$ cat src/rtl/reqack_monitor_mc.sv
// rtl/reqack_monitor_mc.sv - multi-channel req/ack/done/interrupt handshake protocol monitor
//
// Purpose: watches NUM_CH independent req/ack/done/intrpt handshakes. Each
// channel has its own FSM, which checks four rules:
//   - ack arrives within the MIN_ACK..MAX_ACK window after req
//   - done arrives exactly one cycle after ack
//   - ack and done are never high together
//   - intrpt arrives within 0..INTR_WIN cycles after done
// Rule violations set sticky per-channel flags. Clean transactions are
// counted in a saturating per-channel counter.
//
// Ports:
//   clk          sampling clock, rising edge
//   reset_n      asynchronous active-low reset
//   req/ack/done/intrpt [NUM_CH]  per-channel handshake inputs
//   clr_err      synchronous clear of all sticky flags (a same-edge set wins)
//   err_ack      sticky: ack early or missing
//   err_done     sticky: done not exactly one cycle after ack
//   err_ackdone  sticky: ack and done high in the same cycle
//   err_intr     sticky: no intrpt within the window after done
//   err_any      OR of every sticky flag
//   pass_cnt     clean-transaction counts, channel i at [i*CNT_W +: CNT_W]
module reqack_monitor_mc #(
    parameter int NUM_CH   = 4,
    parameter int MIN_ACK  = 1,
    parameter int MAX_ACK  = 5,
    parameter int INTR_WIN = 3,
    parameter int CNT_W    = 8
) (
    input  logic                    clk,
    input  logic                    reset_n,
    input  logic [NUM_CH-1:0]       req,
    input  logic [NUM_CH-1:0]       ack,
    input  logic [NUM_CH-1:0]       done,
    input  logic [NUM_CH-1:0]       intrpt,
    input  logic                    clr_err,
    output logic [NUM_CH-1:0]       err_ack,
    output logic [NUM_CH-1:0]       err_done,
    output logic [NUM_CH-1:0]       err_ackdone,
    output logic [NUM_CH-1:0]       err_intr,
    output logic                    err_any,
    output logic [NUM_CH*CNT_W-1:0] pass_cnt
);

    // One offset counter serves both the ack window and the interrupt window.
    localparam int OFF_MAX = (MAX_ACK > INTR_WIN) ? MAX_ACK : INTR_WIN;
    localparam int OFF_W   = $clog2(OFF_MAX + 1);

    localparam logic [OFF_W-1:0] L_ONE      = OFF_W'(1);
    localparam logic [OFF_W-1:0] L_MIN_ACK  = OFF_W'(MIN_ACK);
    localparam logic [OFF_W-1:0] L_MAX_ACK  = OFF_W'(MAX_ACK);
    localparam logic [OFF_W-1:0] L_INTR_WIN = OFF_W'(INTR_WIN);
    localparam logic [CNT_W-1:0] L_CNT_ONE  = CNT_W'(1);

    typedef enum logic [1:0] {
        S_IDLE      = 2'd0,
        S_WAIT_ACK  = 2'd1,
        S_WAIT_DONE = 2'd2,
        S_WAIT_INTR = 2'd3
    } state_t;

    for (genvar g = 0; g < NUM_CH; g++) begin : g_ch
        state_t           r_state;
        logic [OFF_W-1:0] r_off;
        logic             r_txn_bad;
        logic             r_err_ack;
        logic             r_err_done;
        logic             r_err_ackdone;
        logic             r_err_intr;
        logic [CNT_W-1:0] r_pass;

        logic w_ackdone;
        logic w_clean;
        logic w_cnt_full;

        assign w_ackdone  = ack[g] & done[g];
        // A collision in the completing cycle itself also disqualifies the count.
        assign w_clean    = ~(r_txn_bad | w_ackdone);
        assign w_cnt_full = (r_pass == {CNT_W{1'b1}});

        always_ff @(posedge clk or negedge reset_n) begin
            if (!reset_n) begin
                r_state       <= S_IDLE;
                r_off         <= '0;
                r_txn_bad     <= 1'b0;
                r_err_ack     <= 1'b0;
                r_err_done    <= 1'b0;
                r_err_ackdone <= 1'b0;
                r_err_intr    <= 1'b0;
                r_pass        <= '0;
            end else begin
                // Clear first; any set later in this block overrides it for
                // its own flag, so a same-edge violation is never lost.
                if (clr_err) begin
                    r_err_ack     <= 1'b0;
                    r_err_done    <= 1'b0;
                    r_err_ackdone <= 1'b0;
                    r_err_intr    <= 1'b0;
                end

                // The collision check runs in every state and never steers the FSM.
                if (w_ackdone) begin
                    r_err_ackdone <= 1'b1;
                end
                r_txn_bad <= r_txn_bad | w_ackdone;

                case (r_state)
                    S_IDLE: begin
                        if (req[g]) begin
                            r_state   <= S_WAIT_ACK;
                            r_off     <= L_ONE;
                            r_txn_bad <= w_ackdone;
                        end
                    end

                    S_WAIT_ACK: begin
                        if (ack[g]) begin
                            if (r_off < L_MIN_ACK) begin
                                r_err_ack <= 1'b1;
                                r_state   <= S_IDLE;
                            end else begin
                                r_state   <= S_WAIT_DONE;
                            end
                        end else if (r_off == L_MAX_ACK) begin
                            r_err_ack <= 1'b1;
                            r_state   <= S_IDLE;
                        end else begin
                            r_off <= r_off + L_ONE;
                        end
                    end

                    // Single-sample state: done must be present on the cycle after ack.
                    // Interrupt offset 0 is checked here, alongside done.
                    S_WAIT_DONE: begin
                        if (!done[g]) begin
                            r_err_done <= 1'b1;
                            r_state    <= S_IDLE;
                        end else if (intrpt[g]) begin
                            r_state <= S_IDLE;
                            if (w_clean && !w_cnt_full) begin
                                r_pass <= r_pass + L_CNT_ONE;
                            end
                        end else if (INTR_WIN == 0) begin
                            r_err_intr <= 1'b1;
                            r_txn_bad  <= 1'b1;
                            r_state    <= S_IDLE;
                        end else begin
                            r_state <= S_WAIT_INTR;
                            r_off   <= L_ONE;
                        end
                    end

                    S_WAIT_INTR: begin
                        if (intrpt[g]) begin
                            r_state <= S_IDLE;
                            if (w_clean && !w_cnt_full) begin
                                r_pass <= r_pass + L_CNT_ONE;
                            end
                        end else if (r_off == L_INTR_WIN) begin
                            r_err_intr <= 1'b1;
                            r_txn_bad  <= 1'b1;
                            r_state    <= S_IDLE;
                        end else begin
                            r_off <= r_off + L_ONE;
                        end
                    end

                    default: begin
                        r_state <= S_IDLE;
                    end
                endcase
            end
        end

        assign err_ack[g]                   = r_err_ack;
        assign err_done[g]                  = r_err_done;
        assign err_ackdone[g]               = r_err_ackdone;
        assign err_intr[g]                  = r_err_intr;
        assign pass_cnt[g*CNT_W +: CNT_W]   = r_pass;
    end

    assign err_any = |{err_ack, err_done, err_ackdone, err_intr};

endmodule

$ cat config.mk
export PLATFORM = asap7
export DESIGN_NAME = reqack_monitor_mc
export DESIGN_NICKNAME = d
export VERILOG_FILES = /design/src/rtl/reqack_monitor_mc.sv
export SDC_FILE = /design/constraint.sdc
export NUM_CORES = 1
export LEC_CHECK = 0
export ABC_CLOCK_PERIOD_IN_PS = 360
export BUFFER_PORTS_ARGS = -buffer_cell BUFx2_ASAP7_75t_R
export CAP_MARGIN = 20
export CORE_AREA = 1 1 11 11.2
export CORNER = BC
export DETAILED_ROUTE_END_ITERATION = 12
export DIE_AREA = 0 0 12 12.2
export GPL_TIMING_DRIVEN = 0
export PLACE_DENSITY = 0.95
export SLEW_MARGIN = 20
export SYNTH_ARGS = -nofsm -noshare
export SYNTH_HDL_FRONTEND = slang
export SYNTH_SLANG_ARGS = --single-unit
$ cat constraint.sdc
# times in ps, capacitances in fF
create_clock -name clk -period 360 [get_ports clk]
set_input_delay 18 -clock clk [delete_from_list [all_inputs] [get_ports clk]]
set_output_delay 18 -clock clk [all_outputs]
set_load 2 [all_outputs]
Yosys cells after proc, flatten, opt, wreduce, memory -nomap -nowiden --
Index checks and enable logic that the tools add are counted.
Storage, ports and cells: register bits after elaboration 72, output and inout port bits 49
Operators by class: add/sub/neg operators 8, magnitude comparators 4, equality and inequality tests 60, mux-type cells 153, bitwise logic cells 12, reduce and logical (&&, ||, !) cells 33
Operator list (count):
- $mux 8 | 12
- $mux 3 | 28
- $mux 1 | 65
- $mux 2 | 32
- $pmux 8 s2 | 4
- $ne 2x2->1 const B | 28
- $pmux 3 s4 | 4
- $add 8x1->8 const B | 4
- $eq 8x8->1 const B | 4
- $pmux 2 s4 | 4
- $reduce_and 7->1 | 4
- $ne 3x3->1 const B | 8
- $eq 2x2->1 const B | 8
- $reduce_bool 2->1 | 8
- $reduce_or 16->1 | 1
- $add 3x1->3 const B | 4
- $eq 3x2->1 const B | 4
- $eq 3x3->1 const B | 4
- $lt 3x1->1 const B | 4
- $reduce_and 3->1 | 4
- $eq 2x1->1 const B | 4
- $logic_not 2->1 | 4
- $pmux 1 s2 | 4
- $reduce_and 2->1 | 4
- 5 further kinds | 20

Depth between registers and ports, before layout --
Gate-level depths: netlist of run 1.
word-level depth 8, depth in mapped cells 6, mapped depth without buffers 5

Worst setup path after synthesis of run 1 --
OpenSTA, ideal clock, no wires.
path type register to register, start point register g_ch[0].r_state[1], end point register g_ch[0].r_pass[4], setup time 15.5 ps, data arrival time 161.7 ps, path slack 182.8 ps, cell stages (with the launch flop) 7, buffers on the path 1, period minus slack after synthesis 177.2 ps, cells stage by stage DFFASRHQNx1 > BUFx6f > INVx3 > AND3x1 > AND3x1 > AND4x1 > XNOR2x1
Between the ends: longest elaborated chain between the ends 3
RTL lines:
- start, declared | RTL line 63 | state_t r_state;
- start signal, assigned | RTL line 83 | r_state <= S_IDLE;
- start signal, assigned | RTL line 110 | r_state <= S_WAIT_ACK;
- start signal, assigned | RTL line 120 | r_state <= S_IDLE;
- $eq 2x2->1 | RTL line 107 | case (r_state)
- $ne 2x2->1 (no source line) or $reduce_bool 2->1 (tied branches)
- $reduce_and 2->1 (no source line)
- end signal, assigned | RTL line 141 | r_pass <= r_pass + L_CNT_ONE;
- end signal, assigned | RTL line 157 | r_pass <= r_pass + L_CNT_ONE;
- end, declared | RTL line 70 | logic [CNT_W-1:0] r_pass;
Several ways; a longest one is shown, not always the timed one. A chain may end at the register's enable or synchronous reset.

Final worst setup path of run 1 --
start point register g_ch[3].r_err_ackdone, end point output port err_any
Between the ends: longest elaborated chain between the ends 1
RTL lines:
- start, declared | RTL line 68 | logic r_err_ackdone;
- start signal, assigned | RTL line 88 | r_err_ackdone <= 1'b0;
- start signal, assigned | RTL line 97 | r_err_ackdone <= 1'b0;
- start signal, assigned | RTL line 103 | r_err_ackdone <= 1'b1;
- $reduce_or 16->1 | RTL line 182 | assign err_any = |{err_ack, err_done, err_ackdone, err_intr};
- end, declared | RTL line 41 | output logic err_any,
Every way passes these cells.

==> qor.yml, run 1 <==
synthesis:
  synth_xor_area_share_pct: 4.65
  yosysWarnings: 1
  synth_comb_area_leader: "simple AND/OR/NAND/NOR gates"
  synth_top_area_share_pct: 45.1
  synth-simple-area-share_pct: 21.9
  synth_top_cell_by_area: "DFFASRHQNx1"
  synth_fa_ha_area_share_pct: 0
  avgSynthCellArea_um2: 0.136
  yosysSeqAreaShare_pct: 45.1
  syn_area_um2: 60.6
  synth_commonest_cells: "INVx1, DFFASRHQNx1, BUFx2"
  synth-compound-area-share_pct: 17.5
  ys.flop_type: "DFFASRHQNx1"
  synth_cell_types: 36
  synthTopCellsByArea: "DFFASRHQNx1, INVx1, AND3x1"
  synth-seq-cells: 72
  syn-instance-count: 445
  synth.most_common_cell: "INVx1"
  async_flop_share_pct: 100
routing:
  dr.first_iter.drc_count: 220
  drt-pass1-iter-count: 4
  drc: 0
  wl_per_cell_um: 1.66
  viasPerCell: 6.78
  vias: 4675
  totalWireLength_mm: 1.14
  ant_nets: 0
floorplan:
  io_pins: 68
  initial_utilization_pct: 61.0
  core-area_um2: 99.3
  die-area_um2: 146
  fp.dieW_um: 12
  core.rowCount: 37
  die_y_um: 12.2
timing:
  fin_crit_sh_pct: 55.2
  fin_skew_ps: 4.81
  layout_setup_ws_ps: 161
  timing.slew.headroom_pct: 18.0
  timing_hold_violations_final: 0
  holdWs_ps: 0.863
  tightest_slew_ps: 262
  tns_ps: 0
  setup_viol: 0
  period_minus_slack_ps: 199
  rsz0062_at_grt: "no"
  slew_viol_final: 0
  fmax_mhz: 5040
critical_path:
  path_max_fanout: 3
  critPathLaunchType: "flop"
  cp.arrival_ps: 181
  required_ps: 342
  end_kind: "output port"
  rrSetupSlack_ps: 170
  crit_type: "reg -> out"
power:
  ir_drop_v: 0.00719
  p_per_area_nw_per_um2: 20400
  p_leak_nw: 38.3
clock_network:
  cts_buffers: 9
  cts_tree: "done"
  clkTransAtPathRegs_ps: 28
  postCtsSetupBuffers: 0
  cts_sinks: 72
  clock_latency_ps: 48
  ctsLongestPathBuffers: 2
  cts_root_buf: "BUFx2"
  htreeDepth: 3
cells_and_area:
  diodes: 0
  syn2layout_area_growth_pct: 21.6
  nNetsFinal: 630
  final_cells: 690
  final_area_um2: 73.6
  drive_gt1_share_pct: 31.0
placement:
  dpl_cell_area_um2: 70.6
  pre_cts_slack_ps: 175
  placed_cells_incl_taps: 656
  port_buffers: 66
  routabilityCongestion: 0.562
  dp_hpwl_um: 876
global_routing:
  grt_max_degree: 73
  grt_pass1_vias: 4301
  grt.total_usage_pct: 9.70
  grt-ovfl-total: 0
  grt_first_pass_wirelength_mm: 1.92
job:
  maxCapViolCount: 0
worst_hold_path:
  hold_path.class: "in -> reg"
run_status:
  status: "finished, final reports clean"
-- final timing paths --
| check | end | from | cells after the start |
|---|---|---|---|
| setup / recovery | err_any | g_ch[3].r_err_ackdone$_DFFE_PN0P_ | 4 |
| max in group asynchronous | g_ch[0].r_txn_bad$_DFF_PN0_ | reset_n | 1 |
| hold reg to reg | g_ch[1].r_pass[7]$_DFFE_PN0P_ | g_ch[1].r_pass[7]$_DFFE_PN0P_ | 1 |
| hold / removal | g_ch[0].r_state[1]$_DFFE_PN0P_ | intrpt[0] | 4 |
| min in group asynchronous | g_ch[1].r_pass[6]$_DFFE_PN0P_ | reset_n | 1 |
| setup reg to reg | g_ch[3].r_pass[4]$_DFFE_PN0P_ | g_ch[3].r_state[0]$_DFFE_PN0P_ | 6 |
-- cell families (layout without fill, tap and decap cells) --
group                     after synthesis  count (layout)
other                                   1              72
xor gates and xnor gates               17              17
buffers and inverters                 121             221
AOI/OAI and AO/OA                      95              95
and+or+nand+nor                       139             139
DFF                                    72              72
-- metrics by stage --
| stage | utilization (%) | power [mW] |
|---|---|---|
| floorplan | - | 1.15 |
| global placement | 71.2 | 1.27 |
| detailed placement | 71.2 | 1.29 |
| CTS | 74.1 | 1.50 |
| global route | 74.2 | 1.55 |
| finish | 74.2 | 1.50 |
-- layout make-up --
| type | instances | area [um^2] |
|---|---|---|
| Sequential cell | 72 | 27.3 |
| Multi-Input combinational cell | 251 | 26.7 |
| Fill cell | 443 | 25.6 |
| Timing Repair Buffer | 84 | 6.12 |
| Inverter | 89 | 3.98 |
| Tie cell | 72 | 3.15 |
| Buffer | 32 | 2.58 |
| Tap cell | 74 | 2.16 |
| Clock buffer | 13 | 1.43 |
| Clock inverter | 3 | 0.248 |
-- cell usage in the layout, fill, tap and decap left out, types with 4 or more instances in the layout --
master,instances
NAND3x1,5
AO21x1,21
INVx3,4
AND2x2,9
NOR2x1,19
XNOR2x2,11
AND4x1,9
TIEHIx1,72
OR4x1,17
AND3x1,25
OA21x2,14
AOI21x1,8
AO32x1,12
INVx1,85
OAI21x1,18
OA211x2,12
DFFASRHQNx1,72
XNOR2x1,6
BUFx2,121
OR2x2,5
OR3x1,23
NAND2x1,18
-- worst max-delay path: stages (launching register included) --
cell	delay, ps
DFFASRHQNx1	53
AND4x1	26
AND5x1	32
NAND2x1	8
BUFx2	16
-- sequential cells by signal (all words and copies together), names as in the netlist --
signal / cells
g_ch.r_off: 12
g_ch.r_err_ack: 4
g_ch.r_txn_bad: 4
g_ch.r_state: 8
g_ch.r_err_ackdone: 4
g_ch.r_pass: 32
g_ch.r_err_intr: 4
g_ch.r_err_done: 4
-- routing by layer --
metal	vias to the layer above	track usage (%)	wire length [um]
M5	0	3.09	41
M3	362	20.7	604
M4	52	2.73	129
M6	0	0	0
M7	-	0	0
M1	1736	-	-
M2	2525	20.9	366
-- power breakdown --
part,leakage [nW],switching (mW),internal [mW]
clock,1.30,0.111,0.0984
combinational,28.6,0.404,0.361
sequential,8.38,0.100,0.425
total,38.3,0.615,0.884
-- what timing repair did --
item	in CTS	in global routing
endpoints found under the hold margin	17	1
endpoints found under the setup margin	0	0
resized for setup	0	0
hold buffers	17	1
Power figures use the tool's default switching activity.
==> run 2, diff against run 1 <==
==> config.mk (replaced) <==
export PLATFORM = asap7
export DESIGN_NAME = reqack_monitor_mc
export DESIGN_NICKNAME = d
export VERILOG_FILES = /design/src/rtl/reqack_monitor_mc.sv
export SDC_FILE = /design/constraint.sdc
export NUM_CORES = 1
export LEC_CHECK = 0
export ABC_AREA = 1
export ABC_CLOCK_PERIOD_IN_PS = 160
export BUFFER_PORTS_ARGS = -buffer_cell BUFx2_ASAP7_75t_R
export CAP_MARGIN = 20
export CORE_AREA = 1 1 12.7 12.9
export CORNER = BC
export DETAILED_ROUTE_END_ITERATION = 12
export DIE_AREA = 0 0 13.7 13.9
export GPL_TIMING_DRIVEN = 0
export PLACE_DENSITY = 0.88
export SLEW_MARGIN = 20
export SYNTH_ARGS = -nofsm -noshare
export SYNTH_HDL_FRONTEND = slang
export SYNTH_SLANG_ARGS = --single-unit
==> constraint.sdc (replaced) <==
# times in ps, capacitances in fF
create_clock -name clk -period 160 [get_ports clk]
set_input_delay 8 -clock clk [delete_from_list [all_inputs] [get_ports clk]]
set_output_delay 8 -clock clk [all_outputs]
set_load 2 [all_outputs]
==> qor.yml, run 2 <==
power:
  ir_drop_v: 0.0143
  p_total_mw: 4.36
  p_leak_nw: 54.6
  p_per_area_nw_per_um2: 45000
critical_path:
  crit_type: "reg -> out"
  end_kind: "output port"
  path_max_fanout: 3
  required_ps: 152
  critPathLaunchType: "flop"
  cp.arrival_ps: 172
synthesis:
  syn_area_um2: 72.3
  async_flop_share_pct: 100
  synth-seq-cells: 72
  synth_cell_types: 34
  yosysWarnings: 1
  synthTopCellsByArea: "DFFASRHQNx1, NOR2x1, NAND2x1"
  avgSynthCellArea_um2: 0.129
  synth_commonest_cells: "INVx1, NOR2x1, NAND2x1"
  synth_top_area_share_pct: 37.7
  ys.flop_type: "DFFASRHQNx1"
  syn-instance-count: 560
  yosysSeqAreaShare_pct: 37.7
  synth_top_cell_by_area: "DFFASRHQNx1"
  synth.most_common_cell: "INVx1"
routing:
  drt-pass1-iter-count: 3
  vias: 5602
  totalWireLength_mm: 1.46
  ant_nets: 0
  dr.first_iter.drc_count: 130
  viasPerCell: 6.15
  drc: 0
  wl_per_cell_um: 1.60
cells_and_area:
  final_cells: 911
  syn2layout_area_growth_pct: 34.0
  regMostFlops: "g_ch.r_pass"
  seq_area_um2: 27.3
  largest_reg_flops: 32
  diodes: 0
  drive_gt1_share_pct: 38.2
  nNetsFinal: 839
  layout_commonest_cell: "BUFx2"
  final_cell_mix: "BUFx2, INVx1, DFFASRHQNx1, TIEHIx1, NAND2x1"
  n_fill_cell: 584
  multi_input_area_um2: 39.3
  reg_top3: "g_ch.r_pass: 32 flops, g_ch.r_off: 12 flops, g_ch.r_state: 8 flops"
clock_network:
  htreeDepth: 3
  cts_sinks: 72
  clkTransAtPathRegs_ps: 17
  cts_root_buf: "BUFx4"
  cts_buffers: 9
  clock_latency_ps: 47
  ctsLongestPathBuffers: 2
  cts_tree: "done"
global_routing:
  grt-ovfl-total: 0
  grt_max_degree: 73
  grt.total_usage_pct: 9.47
  grt_pass1_vias: 5349
  grt_first_pass_wirelength_mm: 2.40
placement:
  routabilityCongestion: 0.572
  pre_cts_slack_ps: -21.8
  port_buffers: 66
  dp_hpwl_mm: 1.00
  placed_cells_incl_taps: 783
floorplan:
  fp.dieW_um: 13.7
  die-area_um2: 190
  die_y_um: 13.9
  core-area_um2: 135
  core.rowCount: 43
  initial_utilization_pct: 53.4
  io_pins: 68
timing:
  tightest_slew_ps: 58.7
  period_minus_slack_ps: 180
  setup_viol: 31
  timing_hold_violations_final: 0
  timing.slew.headroom_pct: 81.7
  fin_skew_ps: 3.14
  rsz0062_at_grt: "yes"
  fin_crit_sh_pct: 112
  slew_viol_final: 0
  tns_ps: -137
  layout_setup_ws_ps: -19.6
  fmax_mhz: 5570
run_status:
  status: "complete, but fails checks"
  violations: "setup timing"
worst_hold_path:
  hold_path.class: "in -> reg"
job:
  maxCapViolCount: 0
-- run 2: cell count changes in the layout (fill, tap and decap cells not counted), moves of 16 or more --
| cell | previous run | this run |
|---|---|---|
| INVx2 | 2 | 23 |
| XOR2x2 | 0 | 17 |
| NOR2x2 | 0 | 16 |
| OR3x1 | 23 | 4 |
| NOR2x1 | 19 | 66 |
| OAI21x1 | 18 | 48 |
| NAND2x1 | 18 | 68 |
| BUFx3 | 2 | 60 |
-- run 2: routing by layer --
metal / routed length (um) / global-route usage (%)
M5: 38 / 2.87
M2: 496 / 20.1
M7: 0 / 0
M3: 789 / 20.9
M6: 0 / 0
M4: 135 / 2.11
-- run 2: layout make-up --
cell class | instances | area share, %
Buffer | 23 | 2.00
Clock buffer | 15 | 1.94
Clock inverter | 1 | 0.0753
Inverter | 119 | 5.89
Multi-Input combinational cell | 345 | 40.6
Sequential cell | 72 | 28.2
Tap cell | 86 | 2.59
Tie cell | 72 | 3.25
Timing Repair Buffer | 178 | 15.5
-- run 2: kinds of logic after synthesis --
logic type	synth area share, %
AND/OR/NAND/NOR	31.2
buffers and inverters	10.1
AO/OA/AOI/OAI	16.3
flip-flops	37.7
XOR/XNOR	4.68
other	0.0605
-- run 2: worst paths after layout --
| path | startpoint | to | slack (ps) | cells after the start |
|---|---|---|---|---|
| worst max register to register | g_ch[3].r_state[1]$_DFFE_PN0P_ | g_ch[3].r_pass[6]$_DFFE_PN0P_ | -12 | 7 |
| worst min register to register | g_ch[0].r_pass[7]$_DFFE_PN0P_ | g_ch[0].r_pass[7]$_DFFE_PN0P_ | 38 | 1 |
| max in group asynchronous | reset_n | g_ch[3].r_pass[6]$_DFFE_PN0P_ | 124 | 5 |
| worst max-delay path | g_ch[3].r_err_intr$_DFF_PN0_ | err_any | -20 | 4 |
| worst min-delay path | done[1] | g_ch[1].r_err_ackdone$_DFFE_PN0P_ | 2 | 4 |
| min in group asynchronous | reset_n | g_ch[2].r_pass[0]$_DFFE_PN0P_ | 10 | 5 |
-- run 2: metrics by stage --
| stage | instance area [um^2] | util (%) | hold WS, ps |
|---|---|---|---|
| floorplan | 76.0 | - | -8.90 |
| detailed placement | 83.3 | 61.5 | 25.1 |
| global route | 96.9 | 71.5 | 0.321 |
| finish | 96.9 | 71.5 | 2.37 |
| global placement | 83.3 | 61.5 | 24.9 |
| CTS | 93.7 | 69.2 | 0.205 |
-- run 2: worst max-delay path: stages (launching register included) --
cell and delay [ps]:
DFFASRHQNx1 44, INVx2 9, OR4x1 27, OR4x1 27
BUFx3 16
-- run 2: power breakdown --
part	internal (mW)	switching, mW	total (mW)
registers	0.932	0.207	1.14
clock network	0.292	0.235	0.527
logic	1.20	1.49	2.69
-- run 2: timing repair --
item / 4_1_cts / 5_1_grt
hold buffers: 40 / 4
resized for setup: 21 / 18
hold endpoints to repair: 29 / 31
setup buffers: 51 / 15
pin swaps: 41 / 35
setup endpoints to repair: 42 / 50
==> run 3, diff against run 2 <==
--- a/config.mk
+++ b/config.mk
@@ -19,3 +19,4 @@
 export SYNTH_ARGS = -nofsm -noshare
 export SYNTH_HDL_FRONTEND = slang
 export SYNTH_SLANG_ARGS = --single-unit
+export TNS_END_PERCENT = 10
==> qor.yml, run 3 (synthesis results as in run 2) <==
cells_and_area:
  final_cells: 886
  largest_reg_flops: 32
  layout_commonest_cell: "BUFx2"
  postLayoutCoreUtil_pct: 69.2
  regMostFlops: "g_ch.r_pass"
  syn2layout_area_growth_pct: 29.7
  drive_gt1_share_pct: 34.9
  n_fill_cell: 651
  diodes: 0
  final_cell_mix: "BUFx2, INVx1, DFFASRHQNx1, TIEHIx1, NOR2x1"
  nNetsFinal: 814
  reg_top3: "g_ch.r_pass: 32 flops, g_ch.r_off: 12 flops, g_ch.r_state: 8 flops"
clock_network:
  cts_tree: "done"
  ctsLongestPathBuffers: 2
  clock_latency_ps: 47
  clkTransAtPathRegs_ps: 17
  cts_buffers: 9
  htreeDepth: 3
  cts_root_buf: "BUFx4"
  cts_sinks: 72
floorplan:
  fp.dieW_um: 13.7
  io_pins: 68
  die-area_um2: 190
  core-area_um2: 135
  initial_utilization_pct: 53.4
  die_y_um: 13.9
  core.rowCount: 43
routing:
  vias: 5476
  drc: 0
  wl_m3_um: 783
  ant_nets: 0
  wl_per_cell_um: 1.64
  totalWireLength_mm: 1.45
  wl_m2_um: 485
  wl_m4_um: 149
  drt-pass1-iter-count: 4
  dr.first_iter.drc_count: 98
  viasPerCell: 6.18
timing:
  layout_setup_ws_ps: -17.5
  fin_crit_sh_pct: 111
  period_minus_slack_ps: 177
  timing_hold_violations_final: 0
  fin_skew_ps: 3.08
  fmax_mhz: 5630
  timing.slew.headroom_pct: 78.1
  setup_viol: 42
  tightest_slew_ps: 69.9
  rsz0062_at_grt: "yes"
  slew_viol_final: 0
critical_path:
  critPathLaunchType: "flop"
  path_max_fanout: 3
  crit_type: "reg -> out"
  cp.arrival_ps: 169
  required_ps: 152
  end_kind: "output port"
worst_hold_path:
  hold_path.class: "in -> reg"
global_routing:
  grt_max_degree: 73
  grt-ovfl-total: 0
  grt_first_pass_wirelength_mm: 2.35
  grt.total_usage_pct: 9.27
  grt_pass1_vias: 5210
power:
  pwr-share-clk_pct: 12.6
  p_per_area_nw_per_um2: 44500
  p_leak_nw: 50.9
  ir_drop_v: 0.0144
  comb_power_share_pct: 59.4
  power_switching_mw: 1.88
  p_int_mw: 2.29
  seq_power_share_pct: 28.0
  switching_share_pct: 45.0
placement:
  dp_hpwl_mm: 1.02
  port_buffers: 66
  routabilityCongestion: 0.565
  pre_cts_slack_ps: -22.0
  placed_cells_incl_taps: 783
run_status:
  violations: "setup timing"
  status: "complete, but fails checks"
job:
  maxCapViolCount: 0
## run 3: cell types whose count changed in the layout (fill, tap and decap cells not counted), moves of 4 or more
cell | previous run | this run
INVx1 | 92 | 96
BUFx6f | 13 | 9
NOR2x1 | 66 | 70
NOR2x2 | 16 | 12
INVx2 | 23 | 18
BUFx3 | 60 | 41
## run 3: critical path, cell delays in order, from the launching register on
cell	delay, ps
DFFASRHQNx1	41
INVx1	13
OR4x1	30
OR4x1	24
BUFx3	15
## run 3: metrics by stage
step                      cell area [um^2]  TNS (ps)  hold WS, ps  power [mW]
after detailed placement              82.7      -532         25.3        3.31
after floorplan                       75.4      -115        -8.90        2.96
after global placement                82.7      -442         24.8        3.27
final                                 93.8      -366         1.72        4.17
after CTS                             90.1      -381        0.365        3.99
after global routing                  93.8      -595        0.159        4.32
## run 3: layer usage
| metal | track usage (%) | vias to the layer above |
|---|---|---|
| M1 | - | 2115 |
| M2 | 19.9 | 2969 |
| M3 | 20.2 | 350 |
| M4 | 2.26 | 40 |
| M5 | 2.74 | 2 |
| M6 | 0 | 0 |
| M7 | 0 | - |
## run 3: layout make-up
cell class | count | area, um^2 | share of cell area, %
Tap cell | 86 | 2.51 | 2.67
Timing Repair Buffer | 153 | 12.5 | 13.3
Inverter | 119 | 5.63 | 6.00
Sequential cell | 72 | 27.3 | 29.1
Clock buffer | 15 | 1.87 | 1.99
Clock inverter | 1 | 0.0875 | 0.0933
Tie cell | 72 | 3.15 | 3.36
Multi-Input combinational cell | 345 | 38.7 | 41.2
Buffer | 23 | 2.07 | 2.21
## run 3: path summary, 6_finish.rpt
kind                                                     from                                end  slack, ps  depth (start not counted)
min in group asynchronous                             reset_n      g_ch[2].r_pass[0]$_DFFE_PN0P_          2                          5
worst min register to register  g_ch[0].r_pass[7]$_DFFE_PN0P_      g_ch[0].r_pass[7]$_DFFE_PN0P_         39                          1
max in group asynchronous                             reset_n      g_ch[3].r_pass[0]$_DFFE_PN0P_        110                          6
worst min-delay path                                   ack[3]  g_ch[3].r_err_ackdone$_DFFE_PN0P_          2                          4
worst max-delay path             g_ch[3].r_err_done$_DFF_PN0_                            err_any        -17                          4
worst max register to register   g_ch[0].r_off[1]$_DFFE_PN0P_       g_ch[0].r_off[2]$_DFFE_PN0P_        -15                          7
## run 3: power groups by stage
stage	clock [mW]	sequential, mW	combinational (mW)
after floorplan	0	1.18	1.79
after global placement	0	1.19	2.07
after detailed placement	0	1.20	2.11
after CTS	0.530	1.17	2.29
after global routing	0.550	1.18	2.59
final	0.525	1.17	2.48
## run 3: repair_timing
action / in CTS / in global routing
hold endpoints to repair: 32 / 21
endpoints found under the setup margin: 45 / 51
pin swaps: 16 / 12
gates resized for setup: 15 / 22
hold buffers: 41 / 4
setup buffers: 20 / 20
